`src/rtl/px_mem_wr_arbiter.sv`:
```
// Round-robin write arbiter: two pixel producers share one burst-write port of the pixel memory.
// state | meaning: IDLE = no owner, arbitrate | REQ = command held until memory grant | XFER = forward owner's burst
module px_mem_wr_arbiter (
  input  logic        clk,
  input  logic        rst_n,
  input  logic        reqA_WR_REQ,
  input  logic [19:0] reqA_WR_Addr,
  input  logic [3:0]  reqA_WR_burst,
  input  logic        reqA_WR_VLD,
  input  logic [15:0] reqA_out,
  input  logic        reqB_WR_REQ,
  input  logic [19:0] reqB_WR_Addr,
  input  logic [3:0]  reqB_WR_burst,
  input  logic        reqB_WR_VLD,
  input  logic [15:0] reqB_out,
  output logic        reqA_WR_GRANT,
  output logic        reqA_WR_RDY,
  output logic        reqB_WR_GRANT,
  output logic        reqB_WR_RDY,
  output logic        pxMem_WR_REQ,
  output logic [19:0] pxMem_WR_Addr,
  output logic [3:0]  pxMem_WR_burst,
  output logic        pxMem_WR_VLD,
  output logic [15:0] pxMem_out,
  input  logic        pxMem_WR_GRANT,
  input  logic        pxMem_WR_RDY,
  output logic        wr_busy
);

  typedef enum logic [1:0] {IDLE, REQ, XFER} stateT;

  stateT       state, stateNxt;
  logic        owner, lastOwner;
  logic [19:0] addrReg;
  logic [3:0]  burstReg;
  logic [3:0]  cnt;
  logic        winner, loadCmd, beat, ownerVld;
  logic [15:0] ownerData;

  // Ties go to whoever did not own the previous burst
  assign winner    = reqB_WR_REQ && (!reqA_WR_REQ || !lastOwner);
  assign ownerVld  = owner ? reqB_WR_VLD : reqA_WR_VLD;
  assign ownerData = owner ? reqB_out : reqA_out;

  always_ff @(posedge clk or negedge rst_n) begin
    if (!rst_n) state <= IDLE;
    else        state <= stateNxt;
  end

  always_comb begin
    stateNxt       = state;
    loadCmd        = 1'b0;
    beat           = 1'b0;
    pxMem_WR_REQ   = 1'b0;
    pxMem_WR_VLD   = 1'b0;
    pxMem_out      = '0;
    pxMem_WR_Addr  = addrReg;
    pxMem_WR_burst = burstReg;
    reqA_WR_RDY    = 1'b0;
    reqB_WR_RDY    = 1'b0;
    wr_busy        = (state != IDLE);
    case (state)
      IDLE: begin
        if (reqA_WR_REQ || reqB_WR_REQ) begin
          loadCmd  = 1'b1;
          stateNxt = REQ;
        end
      end
      REQ: begin
        pxMem_WR_REQ = 1'b1;
        if (pxMem_WR_GRANT) stateNxt = XFER;
      end
      XFER: begin
        pxMem_WR_VLD = ownerVld;
        pxMem_out    = ownerData;
        reqA_WR_RDY  = !owner && pxMem_WR_RDY;
        reqB_WR_RDY  = owner && pxMem_WR_RDY;
        beat         = ownerVld && pxMem_WR_RDY;
        if (beat && cnt == 4'd0) stateNxt = IDLE;
      end
      default: stateNxt = IDLE;
    endcase
    reqA_WR_GRANT = wr_busy && !owner;
    reqB_WR_GRANT = wr_busy && owner;
  end

  // cnt counts remaining beats down; the beat seen at zero is the last one
  always_ff @(posedge clk or negedge rst_n) begin
    if (!rst_n) begin
      owner     <= 1'b0;
      lastOwner <= 1'b1;
      addrReg   <= '0;
      burstReg  <= '0;
      cnt       <= '0;
    end else if (loadCmd) begin
      owner     <= winner;
      lastOwner <= winner;
      addrReg   <= winner ? reqB_WR_Addr : reqA_WR_Addr;
      burstReg  <= winner ? reqB_WR_burst : reqA_WR_burst;
      cnt       <= winner ? reqB_WR_burst : reqA_WR_burst;
    end else if (beat && cnt != 4'd0) begin
      cnt <= cnt - 4'd1;
    end
  end

endmodule

```
`config.mk`:
```
export PLATFORM = ihp-sg13g2
export DESIGN_NAME = px_mem_wr_arbiter
export DESIGN_NICKNAME = d
export VERILOG_FILES = /design/src/rtl/px_mem_wr_arbiter.sv
export SDC_FILE = /design/constraint.sdc
export NUM_CORES = 1
export LEC_CHECK = 0
export ABC_AREA = 1
export BUFFER_PORTS_ARGS = -buffer_cell sg13g2_buf_4
export CORE_UTILIZATION = 48
export DETAILED_ROUTE_END_ITERATION = 7
export GPL_ROUTABILITY_DRIVEN = 0
export PLACE_DENSITY_LB_ADDON = 0.15
export RECOVER_POWER = 50
export SKIP_LAST_GASP = 1
export SLEW_MARGIN = 20
export SYNTH_ARGS = -nofsm -noshare
export SYNTH_HDL_FRONTEND = slang
export SYNTH_SLANG_ARGS = --single-unit
```
`constraint.sdc`:
```
create_clock -name clk -period 1.5 [get_ports clk]
set_clock_uncertainty 0.1 [all_clocks]
set_input_delay 0.15 -clock clk [delete_from_list [all_inputs] [get_ports clk]]
set_output_delay 0.15 -clock clk [all_outputs]
set_load 0.05 [all_outputs]
```
; ---- Word level (Yosys, flattened, before mapping)
; Index checks and enable logic that the tools add are counted.
[totals]
memories = 0
word_cells = 49
latch_bits = 0
mem_bits_rw = 0
mem_bits_ro = 0
reg_bits = 32
[classes]
bitwise_logic = 0
shifts = 0
n_eq_ne = 5
div_mod_pow = 0
n_mul = 0
n_addsub = 1
reduce_logical = 19
n_lt_le_gt_ge = 0
muxes = 18
[ops]
columns = cell, n
row1 = two-way mux 16 bit, 2
row2 = two-way mux 20 bit, 1
row3 = two-way mux 4 bit, 3
row4 = logical AND 1 bit, 8
row5 = two-way mux 1 bit, 8
row6 = two-way mux 2 bit, 3
row7 = "inequality test 2 bit, second input constant", 3
row8 = one-hot mux 2 bit (3 select lines), 1
row9 = logical NOT 4 bit, 1
row10 = nonzero test 2 bit, 2
row11 = nonzero test 4 bit, 1
row12 = "subtractor 4 x 1 -> 4 bit, second input constant", 1
row13 = logical NOT 1 bit, 3
row14 = AND reduction 3 bit, 1
row15 = "== test 2 x 1 -> 1 bit, second input constant", 1
row16 = "== test 2 bit, second input constant", 1
row17 = logical NOT 2 bit, 1
row18 = logical OR 1 bit, 2

; ---- Logic depth before layout (Yosys ltp)
; Gate-level depths: netlist of the first run.
[depth]
depth_word = 6
depth_mapped = 9

; ---- Worst setup path before layout of the first run
; No wires, ideal clock.
[synth_timing]
path_kind = register to output
start = reg state[0]
end = out pxMem_out[2]
n_path_buf = 1
stages_incl_launch_ff = 7
arrival_ns = 0.918
setup_slack_ns = 0.332
cell_sequence = dfrbpq_1 inv_1 nand2_1 inv_2 buf_2 o21ai_1 a21oi_1
[synth_between]
elab_chain_cells = 2
[synth_lines]
columns = element, line
row1 = "start, declared", 32  ; stateT state, stateNxt;
row2 = "start signal, assigned", 47  ; else state <= stateNxt;
row3 = == test 2 bit, 62  ; case (state)
row4 = two-way mux 16 bit, 62
row5 = "end, declared", 24  ; output logic [15:0] pxMem_out,
; Every way passes these cells.

; ---- Worst setup path after layout of the first run
[layout_timing]
start = reg state[0]
end = out pxMem_out[15]
; Same word-level chain as after synthesis.

==> summary.txt, run 1 <==
Cell count after placement - 390
Vias - 2078
Slew @ Worst Pin - 0.278 ns
Drt drc - 0
Max-Cap Viols - 0
Largest net degree at the start of global routing - 9
Core area - 0.00655 mm2
Antenna cells - 0
Final Hold Fails - 0
Worst skew pair latency - 0.21 ns
Data required time of the critical path - 1.25 ns
Number of DRC markers in iteration 0 - 126
Sequential fraction of the synthesis area - 47.5%
Peak Freq - 736 MHz
WP data arrival - 1.11 ns
Post-CTS Repair Setup Buffers - 0
Max-fanout violation count - 0
Register bit total from synthesis - 32
Sw Share - 41.5%
Mapped cell area - 0.00330 mm2
Min-delay worst type - in2reg
Reg clk slew, reported paths - 0.04 ns
Initial antenna violation count - 0
Post-layout min period - 1.36 ns
Post-synth cell types - 22
Multi-input gate area - 0.00137 mm2
Initial Util - 50.4%
I/O pin cnt - 135
Layout net count - 493
Crit Path Class - reg2out
# clock sinks - 32
Internal - 0.00272 W
H-tree Lvls - 3
Tot GR Track Use - 9.37%
Layout cell share with drive strength beyond 1 - 32.0%
PD cells - 873 mW/mm2
# rows - 21
GRT overflow - 0
Clock network fraction of design power - 8.6%
Syn_area_per_cell - 13.6 um2
Max-slew headroom - 88.9%
Slew Viols, Final - 0
Area grow syn2layout - 61.3%
Dpl hpwl - 8270 um
Pre-CTS setup slack - 0.270 ns
Num CTS Buffers - 9
RSZ-0062 raised after global routing - no
Root Buffer - buf_4
Post-Syn Nets - 331
Synthesis Warnings - 1
Switch Pwr - 0.00193 W
# fillers - 295
Vias per cell - 5.16
Final wirelength - 9560 um
Mapped Cells - 243
CTS tree - built
DR pass1 iterations - 4
Setup TNS - 0 ns
Max FO, Critical Path - 8
Worst vdd ir - 19.1 mV
PortBufs - 134
Setup crit end kind - output port
Vias in the first global route - 2175
Final period util - 90.5%
Antenna Nets Post-Route - 0
Final non-filler cell total - 403
CP startpoint kind - flip-flop
Worst setup margin - 0.142 ns
First-pass GRT wire length - 14400 um
Clock Path Buffers - 2
Die span in x - 118 um
N_taps - 0
Sequential share of power - 40.5%
Status - finished, final reports clean
Die area - 0.0139 mm2
Register area - 0.00157 mm2
Setup violators final - 0
Vert. Die Dim - 118 um
Min Hold Slack - 0.0116 ns
FF-to-FF setup slack - 0.24 ns
Final core utilization - 81.3%
Proportion of power drawn by combinational gates - 50.9%
Drt wl/cell - 23.7 um
Leakage - 124 nW
-- layout by cell type, fill, tap and decap left out --
master and instances:
a21o_1 1, a21oi_1 17, a22oi_1 11, and2_1 1, buf_1 46, buf_2 2
buf_4 121, dfrbpq_1 32, dlygate4sd3_1 4, inv_1 39, inv_2 1, nand2_1 51
nand2_2 1, nand2b_1 1, nand3_1 23, nand4_1 1, nor2_1 7, nor2_2 4
nor2b_1 1, nor3_1 3, o21ai_1 35, xnor2_1 1
-- power by group through the flow --
stage	clock network (W)	logic, W	registers, W
after CTS	0.000406	0.00254	0.00190
final	0.000398	0.00237	0.00189
after global routing	0.000443	0.00255	0.00192
after global placement	0	0.00248	0.00191
after floorplan	0	0.00113	0.00237
after detailed placement	0	0.00253	0.00191
-- what timing repair did --
action,in CTS,in global routing
hold endpoints to repair,1,3
setup endpoints to repair,0,1
hold buffers,1,3
resized for setup,0,1
-- metal layers --
metal	track usage [%]	routed length (um)	vias up
Metal3	14.7	4220	28
Metal2	23.9	5090	911
Metal4	0	248	0
Metal5	0	0	-
Metal1	-	-	1139
-- cell type report --
cell class,count,area share [%]
clock buffers,9,2.45
inverters,40,4.12
multi-input cells,158,25.7
flip-flops and latches,32,29.4
repair buffers,164,38.3
-- registers in the layout (all words and copies together), names as in the netlist --
register,count
lastOwner,1
pxMem_WR_burst,4
pxMem_WR_Addr,20
cnt,4
owner,1
state,2
-- kinds of logic (layout without fill, tap and decap cells) --
family | count (synthesis) | count (layout) | synth area share (%)
and+or+nand+nor | 93 | 93 | 22.7
xor gates and xnor gates | 1 | 1 | 0.439
buffers and inverters | 53 | 213 | 11.1
DFF | 32 | 32 | 47.5
AOI/OAI and AO/OA | 64 | 64 | 18.3
-- synthesized netlist by cell type --
| cell type | count | share of area [%] |
|---|---|---|
| a21o_1 | 1 | 0.38 |
| a21oi_1 | 17 | 4.7 |
| a22oi_1 | 11 | 3.6 |
| and2_1 | 1 | 0.27 |
| buf_1 | 3 | 0.66 |
| buf_2 | 5 | 1.4 |
| buf_4 | 4 | 1.8 |
| buf_8 | 1 | 0.71 |
| dfrbpq_1 | 32 | 47 |
| inv_1 | 39 | 6.4 |
| inv_2 | 1 | 0.22 |
| nand2_1 | 51 | 11 |
| nand2_2 | 1 | 0.33 |
| nand2b_1 | 1 | 0.27 |
| nand3_1 | 23 | 6.3 |
| nand4_1 | 1 | 0.33 |
| nor2_1 | 7 | 1.5 |
| nor2_2 | 4 | 1.3 |
| nor2b_1 | 1 | 0.27 |
| nor3_1 | 3 | 0.82 |
| o21ai_1 | 35 | 9.6 |
| xnor2_1 | 1 | 0.44 |
-- final timing paths --
path	from	to	cells after the start
setup / recovery	state[0]	pxMem_out[15]	7
hold / removal	reqA_WR_Addr[19]	pxMem_WR_Addr[19]	3
setup reg to reg	state[1]	pxMem_WR_Addr[2]	7
hold reg to reg	pxMem_WR_burst[2]	pxMem_WR_burst[2]	2
max in group asynchronous	rst_n	pxMem_WR_burst[2]	3
min in group asynchronous	rst_n	pxMem_WR_Addr[0]	1
-- worst max-delay path, cell delays in order, from the launching register on --
cell and delay (ns):
dfrbpq_1 0.18, inv_1 0.05, nand2_1 0.12, inv_2 0.07
buf_1 0.16, o21ai_1 0.08, a21oi_1 0.08, buf_4 0.14
-- metrics by stage --
stage	power, W	instance area, um2
5_1_grt	0.00492	5330
4_1_cts	0.00485	5440
2_1_floorplan	0.00350	3300
6_report	0.00465	5330
3_3_place_gp	0.00439	5290
3_5_place_dp	0.00444	5290
Power figures use the tool's default switching activity.
==> run 2, diff against run 1 <==
==> constraint.sdc (replaced) <==
create_clock -name clk -period 1.5 [get_ports clk]
set_clock_uncertainty 0.1 [all_clocks]
set_input_delay 0.3 -clock clk [delete_from_list [all_inputs] [get_ports clk]]
set_output_delay 0.3 -clock clk [all_outputs]
set_load 0.05 [all_outputs]
==> run 2 against run 1 <==
  * Routed wire length rose by 0.29%
  * Sequential power barely moved
  * Sequential cell count did not move
  * Register-to-register slack barely moved
  * Critical path type unchanged
  * Largest cell class unchanged
==> summary.txt, run 2 (synthesis gave the netlist of run 1 again) <==
Post-layout min period - 1.41 ns (was 1.36 ns)
Max FO, Critical Path - 7 (was 8)
Root Buffer - buf_4 (unchanged)
Area grow syn2layout - 59.5% (was 61.3%)
Multi-input gate area - 0.00138 mm2 (was 0.00137 mm2)
Tot Pwr - 0.00467 W (was 0.00465 W)
Switch Pwr - 0.00195 W (was 0.00193 W)
# rows - 21 (unchanged)
Final wirelength - 9590 um (was 9560 um)
Sw Share - 41.7% (was 41.5%)
CTS tree - built (unchanged)
Min-delay worst type - in2reg (unchanged)
Vias per cell - 5.29 (was 5.16)
Internal - 0.00273 W (was 0.00272 W)
H-tree Lvls - 3 (unchanged)
Drt wl/cell - 24.2 um (was 23.7 um)
Number of DRC markers in iteration 0 - 137 (was 126)
WP data arrival - 1.01 ns (was 1.11 ns)
PortBufs - 134 (unchanged)
Slew @ Worst Pin - 0.240 ns (was 0.278 ns)
Area post-placement - 0.00528 mm2 (was 0.00529 mm2)
Commonest non-fill, non-tap cell in the layout - buf_4 (unchanged)
Max-fanout violation count - 0 (unchanged)
CP startpoint kind - flip-flop (unchanged)
Final core utilization - 80.4% (was 81.3%)
Register area - 0.00157 mm2 (about the same)
Crit Path Class - reg2out (unchanged)
Leakage - 131 nW (was 124 nW)
Num CTS Buffers - 9 (unchanged)
First-pass GRT wire length - 14600 um (was 14400 um)
Die area - 0.0139 mm2 (unchanged)
Final Hold Fails - 0 (unchanged)
Final period util - 94.0% (was 90.5%)
Max reg flops - 20 (unchanged)
Setup violators final - 0 (unchanged)
Worst setup margin - 0.0904 ns (was 0.142 ns)
Tot GR Track Use - 9.60% (was 9.37%)
I/O pin cnt - 135 (unchanged)
PD cells - 887 mW/mm2 (was 873 mW/mm2)
Antenna cells - 0 (unchanged)
Data required time of the critical path - 1.10 ns (was 1.25 ns)
Clock Path Buffers - 2 (unchanged)
Clock network fraction of design power - 8.7% (was 8.6%)
Max-Cap Viols - 0 (unchanged)
Proportion of power drawn by combinational gates - 50.8% (was 50.9%)
# clock sinks - 32 (unchanged)
Layout cell share with drive strength beyond 1 - 34.6% (was 32.0%)
Antenna Nets Post-Route - 0 (unchanged)
Initial Util - 50.4% (unchanged)
Largest net degree at the start of global routing - 9 (unchanged)
Pre-CTS setup slack - 0.161 ns (was 0.270 ns)
Worst vdd ir - 7.90 mV (was 19.1 mV)
Drt drc - 0 (unchanged)
Sequential share of power - 40.5% (about the same)
N_taps - 0 (unchanged)
Peak Freq - 709 MHz (was 736 MHz)
Crit-path slowest cell - dfrbpq_1 (unchanged)
Post-CTS Repair Setup Buffers - 0 (unchanged)
Status - finished, final reports clean (unchanged)
DR pass1 iterations - 4 (unchanged)
CP max stage delay - 0.19 ns (was 0.18 ns)
Setup TNS - 0 ns (unchanged)
Die span in x - 118 um (unchanged)
Layout net count - 486 (was 493)
Core area - 0.00655 mm2 (unchanged)
GRT overflow - 0 (unchanged)
Slew Viols, Final - 0 (unchanged)
Most frequent cells in the layout - buf_4 (119), nand2_1 (50), inv_1 (39), buf_1 (38), o21ai_1 (35) (was buf_4 (121), nand2_1 (51), buf_1 (46), inv_1 (39), o21ai_1 (35))
Dpl hpwl - 8410 um (was 8270 um)
RSZ-0062 raised after global routing - yes (was no)
Vias in the first global route - 2113 (was 2175)
Worst skew pair latency - 0.21 ns (about the same)
Finished Cell Area - 0.00527 mm2 (was 0.00533 mm2)
Max-slew headroom - 90.4% (was 88.9%)
# fillers - 276 (was 295)
Setup crit end kind - output port (unchanged)
Vert. Die Dim - 118 um (unchanged)
Initial antenna violation count - 0 (unchanged)
Reg clk slew, reported paths - 0.04 ns (about the same)
Hold buffers post-CTS - 0 (was 1)
Vias - 2093 (was 2078)
Crit-path cells - inv_1 -> nand2_2 -> inv_4 -> buf_1 -> o21ai_1 -> a21oi_1 -> buf_4 (was inv_1 -> nand2_1 -> inv_2 -> buf_1 -> o21ai_1 -> a21oi_1 -> buf_4)
-- run 2: cell types whose count changed in the layout (fill, tap and decap cells not counted) --
cell / before / now
dfrbpq_1: 32 / 31
dlygate4sd3_1: 4 / 0
a21oi_2: 0 / 1
buf_8: 0 / 1
nand2_1: 51 / 50
inv_2: 1 / 0
buf_2: 2 / 8
buf_1: 46 / 38
dfrbpq_2: 0 / 1
a21oi_1: 17 / 16
inv_4: 0 / 1
nand2_2: 1 / 2
buf_4: 121 / 119
-- run 2: power by group through the flow --
stage	Sequential [W]	Combinational, W	Clock, W
after floorplan	0.00237	0.00113	0
after global placement	0.00191	0.00249	0
after detailed placement	0.00192	0.00254	0
after CTS	0.00191	0.00255	0.000415
after global routing	0.00193	0.00256	0.000446
final	0.00189	0.00237	0.000406
-- run 2: critical path, delay by kind of cell, from the launching register on --
kind / cells / cell delay (ns)
DFF: 1 / 0.19
AOI/OAI and AO/OA: 2 / 0.14
and+or+nand+nor: 1 / 0.09
buffers and inverters: 4 / 0.37
-- run 2: worst paths after layout --
| path | from | end | slack, ns | cells after the start |
|---|---|---|---|---|
| worst max-delay path | state[0] | pxMem_out[9] | 0.09 | 7 |
| worst min-delay path | pxMem_WR_GRANT | state[0] | 0.15 | 2 |
| worst max register to register | state[1] | cnt[2] | 0.25 | 8 |
| worst min register to register | pxMem_WR_burst[3] | pxMem_WR_burst[3] | 0.20 | 2 |
| max in group asynchronous | rst_n | pxMem_WR_burst[2] | 0.68 | 2 |
| min in group asynchronous | rst_n | pxMem_WR_Addr[1] | 0.33 | 1 |
-- run 2: stage by stage --
step                      hold slack [ns]  std cells
after CTS                           0.139        396
after floorplan                     0.184        243
after global routing                0.133        396
after global placement              0.194        387
after detailed placement            0.197        387
final                               0.146        396
-- run 2: per-layer routing --
layer,part of all wire (%),vias to the layer above,track usage (%),routed length (um)
Metal5,0,-,0,0
Metal4,2.4,0,0,228
Metal3,43,44,14.2,4110
Metal2,55,923,25.7,5250
Metal1,-,1126,-,-
-- run 2: what timing repair did --
action,4_1_cts,5_1_grt
setup endpoints to repair,1,15
hold endpoints to repair,0,0
resized for setup,1,7
pin swaps,0,0
-- run 2: area by class of cell --
class                   instances  share of cell area, %
repair buffers                157                   37.4
clock buffers                   9                   2.48
inverters                      40                   4.24
flip-flops and latches         32                   29.8
multi-input cells             158                   26.1
